### config.mk
export PLATFORM = ihp-sg13g2
export DESIGN_NAME = fetch_unit
export DESIGN_NICKNAME = d
export VERILOG_FILES = /design/src/rtl/fetch_unit.sv
export SDC_FILE = /design/constraint.sdc
export NUM_CORES = 1
export LEC_CHECK = 0
export ABC_AREA = 1
export BUFFER_PORTS_ARGS = -buffer_cell sg13g2_buf_4
export CORE_UTILIZATION = 51
export CTS_BUF_LIST = sg13g2_buf_8
export CTS_CLUSTER_DIAMETER = 60
export DETAILED_ROUTE_END_ITERATION = 7
export GPL_TIMING_DRIVEN = 0
export HOLD_SLACK_MARGIN = 0.15
export PLACE_DENSITY = 0.83
export SLEW_MARGIN = 10
export SYNTH_ARGS = -nofsm -noshare
export SYNTH_HDL_FRONTEND = slang
export SYNTH_SLANG_ARGS = --single-unit
export TNS_END_PERCENT = 50
### constraint.sdc
create_clock -name clk -period 2 [get_ports clk]
set_input_delay 0.4 -clock clk [delete_from_list [all_inputs] [get_ports clk]]
set_output_delay 0.4 -clock clk [all_outputs]
set_load 0.03 [all_outputs]
### src/rtl/fetch_unit.sv
// rtl/fetch_unit.sv - instruction fetch stage: PC, imem req/ack fetch FSM, decoded fields
//
// Ports:
//   clk, reset            clock and synchronous active-high reset
//   imem_req, imem_addr   fetch request and address (address is the PC)
//   imem_ack, imem_rdata  memory acknowledge and returned instruction word
//   Instr, Cond, Op,      registered instruction word and its field slices
//   Funct, Rd
//   instr_valid           Instr holds a live instruction
//   instr_ready           downstream retires the current instruction
//   PCSrc, branch_target  redirect select and target, sampled on retire only
//   PC, PCPlus8           current instruction address and PC + 8
//   fetch_err             one-cycle pulse when a request times out
//   instr_count           retired-instruction counter
module fetch_unit #(
  parameter logic [31:0] RESET_PC = 32'h0000_0000,
  parameter int          TIMEOUT  = 15,
  parameter int          CNT_W    = 32
) (
  input  logic             clk,
  input  logic             reset,
  output logic             imem_req,
  output logic [31:0]      imem_addr,
  input  logic             imem_ack,
  input  logic [31:0]      imem_rdata,
  output logic [31:0]      Instr,
  output logic [3:0]       Cond,
  output logic [1:0]       Op,
  output logic [5:0]       Funct,
  output logic [3:0]       Rd,
  output logic             instr_valid,
  input  logic             instr_ready,
  input  logic             PCSrc,
  input  logic [31:0]      branch_target,
  output logic [31:0]      PC,
  output logic [31:0]      PCPlus8,
  output logic             fetch_err,
  output logic [CNT_W-1:0] instr_count
);

  localparam int WAIT_W = (TIMEOUT > 1) ? $clog2(TIMEOUT) : 1;
  localparam logic [WAIT_W-1:0] WAIT_LAST = WAIT_W'(TIMEOUT - 1);

  typedef enum logic [1:0] {
    S_IDLE  = 2'd0,
    S_REQ   = 2'd1,
    S_VALID = 2'd2
  } state_t;

  state_t            state;
  state_t            state_nxt;
  logic [WAIT_W-1:0] wait_cnt;
  logic              timeout_hit;
  logic              retire;

  // An ack on the terminal-count cycle takes priority over the timeout.
  assign timeout_hit = (state == S_REQ) && !imem_ack && (wait_cnt == WAIT_LAST);
  assign retire      = (state == S_VALID) && instr_ready;

  always_ff @(posedge clk) begin
    if (reset) begin
      state <= S_IDLE;
    end else begin
      state <= state_nxt;
    end
  end

  always_comb begin
    state_nxt = state;
    unique case (state)
      S_IDLE:  state_nxt = S_REQ;
      S_REQ: begin
        if (imem_ack) begin
          state_nxt = S_VALID;
        end else if (timeout_hit) begin
          state_nxt = S_IDLE;
        end
      end
      S_VALID: begin
        if (instr_ready) begin
          state_nxt = S_IDLE;
        end
      end
      default: state_nxt = S_IDLE;
    endcase
  end

  always_comb begin
    imem_req = 1'b0;
    if (state == S_REQ) begin
      imem_req = 1'b1;
    end
  end

  always_ff @(posedge clk) begin
    if (reset) begin
      PC          <= RESET_PC;
      Instr       <= 32'h0;
      instr_valid <= 1'b0;
      fetch_err   <= 1'b0;
      instr_count <= '0;
      wait_cnt    <= '0;
    end else begin
      fetch_err <= timeout_hit;

      if (state == S_REQ) begin
        if (imem_ack) begin
          Instr       <= imem_rdata;
          instr_valid <= 1'b1;
          wait_cnt    <= '0;
        end else if (timeout_hit) begin
          wait_cnt <= '0;
        end else begin
          wait_cnt <= wait_cnt + WAIT_W'(1);
        end
      end

      if (retire) begin
        // Redirect targets are forced word-aligned.
        PC          <= PCSrc ? (branch_target & 32'hFFFF_FFFC) : PC + 32'd4;
        instr_count <= instr_count + CNT_W'(1);
        instr_valid <= 1'b0;
      end
    end
  end

  assign imem_addr = PC;
  assign PCPlus8   = PC + 32'd8;
  assign Cond      = Instr[31:28];
  assign Op        = Instr[27:26];
  assign Funct     = Instr[25:20];
  assign Rd        = Instr[15:12];

endmodule
==> results of run 1 <==
-- how the worst max path moves through the flow --
stage | startpoint | end | slack (ns) | depth (start not counted)
final | PC[3] | PCPlus8[17] | -0.28 | 16
after global routing | PC[3] | PCPlus8[17] | -0.40 | 16
after CTS | PC[4] | PCPlus8[29] | -0.17 | 15
after detailed placement | PC[3] | PCPlus8[29] | -0.31 | 15
after global placement | PC[3] | PCPlus8[29] | -0.28 | 15
after floorplan | PC[4] | PCPlus8[29] | 0.0004 | 14
-- repair_timing --
item                                    CTS  global route
pin swaps                                 7            13
setup buffers                            70            18
endpoints found under the setup margin   21            31
cloned                                    0             0
resized for setup                        11            24
-- sequential cells by signal, indices dropped and copies added (netlist names) --
signal	cells
state	2
instr_count	32
PC	30
fetch_err	1
wait_cnt	4
instr_valid	1
Instr	32
-- worst max-delay path, cell delays in order, from the launching register on --
cell and delay, ns:
dfrbpq_2 0.19, nand2_2 0.06, nor2b_2 0.07, nand2_2 0.08, nor2_2 0.08, nand2_2 0.07, nor2_2 0.10, nand2_2 0.07
nor2_2 0.09, nand2_2 0.09, buf_8 0.10, buf_8 0.07, nor2_2 0.06, nand2_2 0.07, nor2_2 0.11, xnor2_1 0.17
buf_4 0.16
-- stage by stage --
| stage | TNS, ns | total power, µW |
|---|---|---|
| 2_1_floorplan | 0 | 3140 |
| 3_3_place_gp | -2.30 | 3380 |
| 3_5_place_dp | -3.00 | 3410 |
| 4_1_cts | -2.09 | 4560 |
| 5_1_grt | -5.78 | 4680 |
| 6_report | -2.86 | 4550 |
-- power groups by stage --
stage	Sequential [µW]	Clock, µW	Combinational (µW)
final	2870	1160	513
after global routing	2880	1250	551
after global placement	2900	0	482
after detailed placement	2900	0	502
after floorplan	2950	0	192
after CTS	2870	1180	508
-- cell usage after synthesis (all sizes together) --
cell    number  area (µm²)
xnor2       25         363
nor2b        9        88.9
a22oi        6        65.1
tiehi        1        7.26
xor2         2        29.0
a21oi       64         581
a21o         3        38.1
nor4         9        98.0
inv         93         512
o21ai       65         590
a221oi      14         203
nand3b       2        25.4
nor3        36         348
dfrbpq     102        5000
nand2       69         526
tielo        1        7.26
nand4        5        54.4
nor2        83         621
and4         1        14.5
and2         7        63.5
nand2b      10        90.7
buf         81         595
nand3       18         163
-- metal layers --
metal   share of wire (%)  vias up  GRT usage [%]
Metal1                  -     3137              -
Metal2                 53     2665           33.0
Metal3                 42      186           18.7
Metal4                4.9        5           1.11
Metal5              0.045        -              0
-- cell families after synthesis --
| kind of cell | share of synthesized area, % |
|---|---|
| XOR/XNOR | 3.89 |
| flip-flops | 49.6 |
| buffers and inverters | 11.0 |
| AO/OA/AOI/OAI | 14.6 |
| other | 0.144 |
| AND/OR/NAND/NOR | 20.8 |
-- cells in the final DEF, fill, tap and decap left out, drive strengths merged, types with 3 or more instances in the layout --
master    n
nor2     83
inv     103
nor3     36
a21oi    64
dfrbpq  102
nand2b   10
buf     418
and2      7
nand3    18
o21ai    65
a221oi   14
a21o      3
a22oi     6
nor4      9
xnor2    25
nor2b     9
tielo     6
nand2    69
nand4     5
tiehi   102
-- area by class of cell --
class                      count  share of cell area [%]
clock buffer                  17                    2.58
timing repair buffer         320                    26.6
buffer                        81                    3.84
multi-input combinational    428                    26.0
inverter                      93                    3.30
sequential                   102                    32.2
clock inverter                10                   0.351
tie                          108                    5.05
==> impl_metrics.csv, run 1 <==
group,metric,value,unit
status,outcome,"finished, violations left",
status,violations,"max-fanout violations, negative setup slack",
placed_design,dpl_cell_area,0.0145,mm²
synthesis,yosysWarnings,1,
cells_and_area,fin_util,81.3,%
sta,setup_slack,-0.282,ns
critical_path,cp_max_fo,3,
route,routed_via_density,5.17,
floorplanning,ioPinCount,248,
synthesis,synthCells,706,
power,comb_power_share,11.3,%
placed_design,gp_congestion,0.517,
route,ant_nets,0,
floorplanning,core_region_area,0.0191,mm²
power,clkPwrFrac,25.5,%
sta,whs,0.286,ns
cells_and_area,final_cell_area,0.0155,mm²
route,dr_wl_metal4,1.44,mm
placed_design,hpwl,23.1,mm
cells_and_area,drive_above_1_share,26.3,%
synthesis,synth_seq_cells,102,
synthesis,seq_area_frac_synth,49.6,%
power,switchingPower,852,µW
clocking,clk_pin_slew,0.03,ns
hold_path,hold-path-endpoint,"Instr[17]",
sta,slew_headroom,81.5,%
clocking,ctsHoldBuffers,0,
route,vias,5993,
sta,fin_skew,0.00941,ns
global_route,grt_max_degree,17,
sta,fmax,438,MHz
route,post-route-drc-count,0,
global_route,antenna_found_initial,0,
route,wl_metal2,15.4,mm
clocking,clock_path_buffers,2,
floorplanning,fp.dieW,176,µm
sta,slew_viol_final,0,
synthesis,synthDistinctLibCells,29,
placed_design,place_inst,1075,
route,wl_per_cell,25.1,µm
sta,finalCriticalPeriod,2.28,ns
synthesis,synth_area,0.0101,mm²
sta,finalSetupViolations,18,
power,seq_power_share,63.2,%
clocking,htree_levels,4,
critical_path,cp-end-kind,"output port",
clocking,clock-root-buffer,"buf_8",
sta,fin_crit_sh,114,%
route,firstDrtPassIters,5,
clocking,cts_buffers,17,
global_route,grt_pass1_wl,44.0,mm
route,metal3_length,12.3,mm
power,p_leak,0.342,µW
sta,drv_fanout,1,
global_route,grt_pass1_vias,6045,
power,swShare,18.7,%
floorplanning,tapCellCount,0,
cells_and_area,final_cells,1159,
critical_path,regToRegStartpoint,"PC[3]",
sta,hold_viol,0,
hold_path,hp-class,"register to register",
critical_path,arrival,1.88,ns
critical_path,reg2reg_depth,23,
floorplanning,chipHeight,176,µm
cells_and_area,fillers,814,
critical_path,r2r_end,"PC[29]",
global_route,grtUsageTotal,12.7,%
cells_and_area,diodes,0,
critical_path,cp-start-kind,"register",
critical_path,r2r_slack,-0.09,ns
hold_path,min-delay-start,"Instr[17]",
cells_and_area,multiInputGateArea,0.00404,mm²
critical_path,path_class,"register to output port",
hold_path,hold_path_depth,2,
clocking,cts_sinks,102,
placed_design,pre_cts_ws,-0.309,ns
clocking,cts_tree,"built",
sta,worst_pin_slew,0.464,ns
critical_path,required,1.60,ns
power,ir_worst_vdd,0.00716,V
floorplanning,rows,36,
route,dr.first_iter.drc_count,331,
power,p_int,3700,µW
run,cap_violations,0,
global_route,grt_overflow,0,
cells_and_area,fin_nets,1220,
clocking,clk-insertion-delay-late,0.24,ns
cells_and_area,seqCellArea,0.00500,mm²
power,power-per-cell-area,293,mW/mm²
floorplanning,die_area,0.0308,mm²
floorplanning,initial_utilization,52.9,%
cells_and_area,syn_to_final_growth,53.9,%
synthesis,syn_area_per_cell,14.3,µm²
sta,rsz0062_at_grt,"true",
placed_design,portBuffers,237,
route,wirelength,29.1,mm
(Power assumes the default switching activity.)
==> inputs of run 2 (changes only) <==
--- a/config.mk
+++ b/config.mk
@@ -6,6 +6,7 @@
 export NUM_CORES = 1
 export LEC_CHECK = 0
 export ABC_AREA = 1
+export ABC_CLOCK_PERIOD_IN_PS = 2000
 export BUFFER_PORTS_ARGS = -buffer_cell sg13g2_buf_4
 export CORE_UTILIZATION = 51
 export CTS_BUF_LIST = sg13g2_buf_8
@@ -13,6 +14,7 @@
 export DETAILED_ROUTE_END_ITERATION = 7
 export GPL_TIMING_DRIVEN = 0
 export HOLD_SLACK_MARGIN = 0.15
+export MAX_ROUTING_LAYER = Metal4
 export PLACE_DENSITY = 0.83
 export SLEW_MARGIN = 10
 export SYNTH_ARGS = -nofsm -noshare
==> constraint.sdc (replaced) <==
create_clock -name clk -period 2 [get_ports clk]
set_input_delay 0.2 -clock clk [delete_from_list [all_inputs] [get_ports clk]]
set_output_delay 0.2 -clock clk [all_outputs]
set_load 0.03 [all_outputs]
==> run 2 against run 1 <==
The run still ends with max-fanout violations, negative setup slack unresolved. Core utilization is 1.1 points lower. Maximum frequency is 11% higher. Via count is 2.0% lower. Worst setup slack better by 0.22 ns. Critical path type unchanged. Register-to-register slack better by 0.21 ns. Global-route usage is 3.8 points higher. Highest routed layer is now Metal4. Largest power group unchanged. Routed wire length is 4.6% lower. First-iteration DRC count is 2.1% lower.
==> impl_metrics.csv, run 2 (synthesis results as in run 1) <==
group,metric,value,unit
critical_path,cp_max_fo,4,
clocking,cts_buffers,17,
global_route,grt_max_degree,17,
critical_path,crit_top_cell,"nand2_2",
clocking,ctsHoldBuffers,0,
global_route,grtUsageTotal,16.5,%
floorplanning,tapCellCount,0,
power,swShare,18.7,%
critical_path,crit_slowest_cell,"dfrbpq_2",
route,firstDrtPassIters,4,
power,switchingPower,851,µW
clocking,clk_pin_slew,0.03,ns
sta,fin_skew,0.00651,ns
clocking,clock_path_buffers,2,
cells_and_area,final_common_cell,"buf_4",
cells_and_area,syn_to_final_growth,51.7,%
critical_path,path_class,"register to output port",
critical_path,r2r_end,"PC[27]",
hold_path,hp-class,"primary input to register",
clocking,htree_levels,4,
route,metal3_length,12.3,mm
sta,final.setup.tns,-0.134,ns
critical_path,crit_family,"simple AND/OR/NAND/NOR gates",
power,comb_power_share,11.2,%
global_route,grt_pass1_vias,5867,
status,violations,"max-fanout violations, negative setup slack",
route,wl_metal2,14.6,mm
critical_path,critical-path-max-stage-delay,0.19,ns
sta,finalSetupViolations,4,
cells_and_area,fin_nets,1202,
critical_path,crit_chain,"nand2_2, nor2b_2, nand2_2, nor2_2, nand2_2, nor2_2, nand2_2, nor2_2, nand2_2, buf_1, nor2_2, nand2_2, nor2_2, nand2_2, xnor2_1, buf_4",
floorplanning,fp.dieW,176,µm
placed_design,hpwl,22.7,mm
critical_path,arrival,1.86,ns
critical_path,cp-start-kind,"register",
floorplanning,initial_utilization,52.9,%
global_route,grt_pass1_wl,41.4,mm
floorplanning,die_area,0.0308,mm²
run,cap_violations,0,
critical_path,r2r_slack,0.12,ns
placed_design,portBuffers,237,
critical_path,cp-end-kind,"output port",
clocking,clock-root-buffer,"buf_8",
power,power-per-cell-area,297,mW/mm²
sta,finalCriticalPeriod,2.06,ns
placed_design,gp_congestion,0.661,
critical_path,path_buf_inv,2,
route,post-route-drc-count,0,
power,clkPwrFrac,25.6,%
route,dr_wl_metal4,869,µm
route,wirelength,27.8,mm
cells_and_area,largestRegisters,"Instr x32, instr_count x32, PC x30",
critical_path,regToRegStartpoint,"PC[4]",
critical_path,required,1.80,ns
route,routed_via_density,5.15,
floorplanning,rows,36,
sta,hold_viol,0,
sta,slew_headroom,81.3,%
power,seq_power_share,63.2,%
sta,drv_fanout,1,
cells_and_area,final_cells,1141,
clocking,clk-insertion-delay-late,0.23,ns
route,ant_nets,0,
sta,fmax,485,MHz
sta,rsz0062_at_grt,"true",
route,dr.first_iter.drc_count,324,
floorplanning,core_region_area,0.0191,mm²
route,wl_per_cell,24.3,µm
power,p_leak,0.344,µW
hold_path,hold-path-endpoint,"PC[2]",
global_route,antenna_found_initial,0,
sta,slew_viol_final,0,
sta,worst_pin_slew,0.470,ns
route,vias,5874,
sta,fin_crit_sh,103,%
floorplanning,ioPinCount,248,
cells_and_area,drive_above_1_share,25.7,%
cells_and_area,diodes,0,
hold_path,hold_path_depth,3,
placed_design,place_inst,1075,
sta,setup_slack,-0.0626,ns
status,outcome,"finished, violations left",
clocking,cts_tree,"built",
critical_path,reg2reg_depth,16,
power,p_int,3700,µW
power,ir_worst_vdd,0.00513,V
hold_path,min-delay-start,"branch_target[2]",
floorplanning,chipHeight,176,µm
global_route,grt_overflow,0,
cells_and_area,layout_common_cells,"237 x buf_4, 142 x buf_1, 102 x tiehi, 102 x inv_1, 99 x dfrbpq_1",
clocking,cts_sinks,102,
[run 2: per-stage QoR]
stage	setup slack (ns)	instance area [µm²]	util (%)	power [µW]	hold slack (ns)
floorplan	0.0207	10900	-	3140	0.263
global placement	-0.167	14300	74.9	3380	0.279
detailed placement	-0.217	14500	75.9	3400	0.281
CTS	-0.00797	15200	79.5	4560	0.151
global route	-0.168	15300	80.2	4680	0.154
finish	-0.0626	15300	80.2	4550	0.161
[run 2: worst max-delay path by stage]
stage | startpoint | endpoint | slack [ns] | cells after the start
2_1_floorplan | PC[4] | PC[17] | 0.02 | 15
3_3_place_gp | PC[3] | PCPlus8[29] | -0.17 | 15
3_5_place_dp | PC[3] | PCPlus8[29] | -0.22 | 15
4_1_cts | PC[3] | PCPlus8[29] | -0.008 | 15
5_1_grt | PC[4] | PCPlus8[18] | -0.17 | 16
6_report | PC[4] | PCPlus8[18] | -0.06 | 16
[run 2: area by class of cell]
type / instances / area, µm²
flip-flops and latches: 102 / 5000
repair buffers: 302 / 3930
fillers: 868 / 3780
plain buffers: 81 / 595
clock buffers: 17 / 401
clock inverters: 10 / 54.4
multi-input cells: 428 / 4020
inverters: 93 / 512
tie cells: 108 / 784
[run 2: layer usage]
layer	track usage (%)	vias to the layer above	part of all wire [%]
Metal1	-	3090	-
Metal2	30.6	2633	53
Metal3	18.4	151	44
Metal4	0.117	0	3.1
Metal5	-	-	0
[run 2: worst reg2reg max path, stage delays in order, from the launching register on]
cell	delay [ns]
dfrbpq_2	0.19
nand2_2	0.06
nor2b_2	0.06
nand2_2	0.10
nor2_2	0.09
nand2_2	0.06
nor2_2	0.10
buf_1	0.09
buf_1	0.11
nand3_1	0.14
nor2_2	0.11
nand3b_1	0.16
buf_1	0.11
buf_1	0.08
nor4_2	0.11
nor2_1	0.07
o21ai_1	0.11
[run 2: power by group through the flow]
stage | clock [µW] | sequential (µW) | combinational (µW)
6_report | 1160 | 2870 | 509
2_1_floorplan | 0 | 2950 | 192
3_3_place_gp | 0 | 2900 | 482
4_1_cts | 1190 | 2870 | 506
3_5_place_dp | 0 | 2900 | 502
5_1_grt | 1260 | 2880 | 546
[run 2: timing repair]
item / CTS / global route
setup buffers: 28 / 18
gates resized for setup: 9 / 11
setup endpoints to repair: 21 / 21
pin swaps: 7 / 12
==> inputs of run 3 (changes only) <==
--- a/config.mk
+++ b/config.mk
@@ -5,17 +5,16 @@
 export SDC_FILE = /design/constraint.sdc
 export NUM_CORES = 1
 export LEC_CHECK = 0
-export ABC_AREA = 1
 export ABC_CLOCK_PERIOD_IN_PS = 2000
 export BUFFER_PORTS_ARGS = -buffer_cell sg13g2_buf_4
-export CORE_UTILIZATION = 51
+export CORE_UTILIZATION = 52
 export CTS_BUF_LIST = sg13g2_buf_8
 export CTS_CLUSTER_DIAMETER = 60
 export DETAILED_ROUTE_END_ITERATION = 7
 export GPL_TIMING_DRIVEN = 0
 export HOLD_SLACK_MARGIN = 0.15
 export MAX_ROUTING_LAYER = Metal4
-export PLACE_DENSITY = 0.83
+export PLACE_DENSITY = 0.84
 export SLEW_MARGIN = 10
 export SYNTH_ARGS = -nofsm -noshare
 export SYNTH_HDL_FRONTEND = slang
==> run 3 against run 2 <==
The flow finishes with violations (max-fanout violations). First-iteration DRC count increased by 59%. Global-route usage increased by 1.3 points. Maximum frequency increased by 12%. Final cell count about the same. Final area increased by 5.9%. Core utilization increased by 0.76 points. Sequential share of layout area decreased by 1.9 points. Sequential cell count unchanged. Count of clock-buffer cells in the layout unchanged. Clock skew decreased by 0.00056 ns. Via count increased by 5.9%. Critical path depth decreased by 7. Largest power group unchanged.
==> impl_metrics.csv, run 3 <==
group,metric,value,unit
status,outcome,"finished, violations left",
status,violations,"max-fanout violations",
synthesis,synth_area,0.0107,mm²
route,post-route-drc-count,0,
global_route,grt_overflow,0,
floorplanning,core_region_area,0.0200,mm²
hold_path,hold_path_depth,3,
synthesis,synth_area_leaders,"dfrbpq_1 47%, nand2_1 6.2%, buf_1 6.1%",
sta,fmax,542,MHz
critical_path,cp-start-kind,"register",
synthesis,synthCells,705,
global_route,grt_pass1_wl,46.0,mm
sta,hold_viol,0,
critical_path,cp_max_fo,7,
floorplanning,die_area,0.0319,mm²
global_route,grtUsageTotal,17.8,%
sta,fin_crit_sh,92.2,%
global_route,top_usage_layer,"Metal2",
sta,slew_headroom,87.1,%
global_route,use_metal3,19.1,%
floorplanning,fp.dieW,179,µm
placed_design,hpwl,23.7,mm
critical_path,crit_family,"simple AND/OR/NAND/NOR gates",
cells_and_area,fin_nets,1201,
synthesis,ys_top_cells_by_count,"102 x dfrbpq_1, 92 x nand2_1, 91 x buf_1",
critical_path,reg2reg_depth,11,
critical_path,required,1.80,ns
synthesis,synthDistinctLibCells,35,
global_route,antenna_found_initial,0,
route,dr.first_iter.drc_count,515,
cells_and_area,largestRegisters,"Instr x32, instr_count x32, PC x30",
clocking,htree_levels,4,
floorplanning,chipHeight,179,µm
cells_and_area,diodes,0,
global_route,grt_max_degree,17,
critical_path,path_buf_inv,4,
synthesis,seq_area_frac_synth,46.5,%
clocking,clk-insertion-delay-late,0.23,ns
run,cap_violations,0,
floorplanning,tapCellCount,0,
sta,worst_pin_slew,0.323,ns
synthesis,synth_top_area_share,46.5,%
clocking,clock-root-buffer,"buf_8",
synthesis,synth_most_common_cell,"dfrbpq_1",
route,firstDrtPassIters,4,
synthesis,synth_seq_cells,102,
sta,final.setup.tns,0,ns
synthesis,yosysWarnings,1,
cells_and_area,final_common_cell,"buf_4",
cells_and_area,layout_common_cells,"240 x buf_4, 121 x buf_1, 102 x dfrbpq_1, 102 x tiehi, 92 x nand2_1",
cells_and_area,drive_above_1_share,24.5,%
sta,whs,0.167,ns
floorplanning,initial_utilization,53.7,%
route,ant_nets,0,
power,ir_worst_vdd,0.00350,V
sta,finalCriticalPeriod,1.84,ns
power,power-per-cell-area,277,mW/mm²
critical_path,path_class,"register to output port",
cells_and_area,fin_util,81.0,%
placed_design,gp_congestion,0.688,
global_route,metal4_usage,0.651,%
route,wl_per_cell,27.0,µm
critical_path,arrival,1.64,ns
clocking,cts_sinks,102,
route,routed_via_density,5.46,
sta,fin_skew,0.00595,ns
floorplanning,rows,37,
synthesis,synth_top_area_cell,"dfrbpq_1",
clocking,clk_pin_slew,0.04,ns
critical_path,cp.depth,9,
floorplanning,ioPinCount,248,
synthesis,synthFlopType,"dfrbpq_1",
global_route,grt_use_metal2,33.4,%
placed_design,portBuffers,236,
route,wirelength,30.8,mm
clocking,clock_path_buffers,2,
critical_path,cp-end-kind,"output port",
sta,drv_fanout,1,
route,vias,6219,
power,p_leak,0.380,µW
critical_path,critical-path-max-stage-delay,0.24,ns
clocking,cts_tree,"built",
critical_path,crit_slowest_cell,"nor3_2",
critical_path,crit_chain,"buf_8, nand4_1, buf_4, nor3_2, nand4_1, buf_2, nor2_1, xnor2_1, buf_4",
sta,finalSetupViolations,0,
global_route,grt_pass1_vias,6207,
hold_path,hp-class,"primary input to register",
sta,slew_viol_final,0,
clocking,cts_buffers,17,
cells_and_area,syn_to_final_growth,50.8,%
sta,rsz0062_at_grt,"false",
synthesis,syn_area_per_cell,15.2,µm²
-- run 3: cell types whose count changed in the layout (fill, tap and decap cells not counted), sizes merged, moves of 16 or more --
| cell | change |
|---|---|
| dlygate4sd3 | +34 |
| o21ai | -21 |
| xor2 | +16 |
| nand4 | +21 |
| nand2 | +23 |
| nor2 | -20 |
| inv | -71 |
-- run 3: layout make-up --
| class | instances | area (µm²) |
|---|---|---|
| Sequential cell | 102 | 5000 |
| Multi-Input combinational cell | 474 | 4710 |
| Timing Repair Buffer | 302 | 4220 |
| Fill cell | 803 | 3810 |
| Buffer | 105 | 913 |
| Tie cell | 108 | 784 |
| Clock buffer | 17 | 401 |
| Inverter | 22 | 120 |
| Clock inverter | 10 | 54.4 |
-- run 3: per-layer routing --
metal	share of wire, %	wire length (µm)
Metal4	4.4	1360
Metal2	53	16400
Metal5	0	0
Metal3	42	13100
-- run 3: metrics by stage --
stage / area (µm²) / instances / setup WS (ns) / power (µW)
6_report: 16200 / 1140 / 0.156 / 4490
5_1_grt: 16200 / 1140 / 0.0126 / 4610
4_1_cts: 16200 / 1138 / 0.0528 / 4480
3_5_place_dp: 15100 / 1076 / 0.214 / 3280
3_3_place_gp: 14900 / 1047 / 0.246 / 3260
2_1_floorplan: 11500 / 811 / 0.361 / 3070
-- run 3: final timing paths --
check                     end  slack [ns]              start
setup / recovery  PCPlus8[25]        0.16              PC[4]
hold / removal         PC[29]        0.17  branch_target[29]
hold reg to reg      state[0]        0.29           state[1]
setup reg to reg       PC[23]        0.22           state[1]
-- run 3: timing repair --
| item | 4_1_cts | 5_1_grt |
|---|---|---|
| endpoints found under the hold margin | 34 | 0 |
| pin swaps | 1 | 1 |
| endpoints found under the setup margin | 5 | 3 |
| resized for setup | 0 | 1 |
| setup buffers | 1 | 2 |
| hold buffers | 34 | 0 |
-- run 3: cell families (layout without fill, tap and decap cells) --
| group | after synthesis | count (layout) | share of synthesized area, % |
|---|---|---|---|
| buffers and inverters | 127 | 456 | 9.61 |
| XOR/XNOR | 51 | 51 | 6.89 |
| multiplexers | 8 | 8 | 1.35 |
| other | 2 | 108 | 0.135 |
| AO/OA/AOI/OAI | 122 | 122 | 11.2 |
| AND/OR/NAND/NOR | 293 | 293 | 24.3 |
| flip-flops | 102 | 102 | 46.5 |
-- run 3: where the power goes --
group | internal, µW | total (µW) | switching, µW
Sequential | 2820 | 2840 | 25.8
Clock | 636 | 1170 | 537
Combinational | 219 | 471 | 252
Total | 3670 | 4490 | 815
-- run 3: worst reg2reg max path, stage by stage (launching register included) --
cell and delay (ns):
dfrbpq_1 0.20, nor2b_1 0.13, and2_1 0.11, buf_1 0.11, buf_1 0.21, nand2_1 0.09, buf_1 0.09, buf_1 0.17
buf_1 0.15, buf_1 0.19, o21ai_1 0.14, a221oi_1 0.06
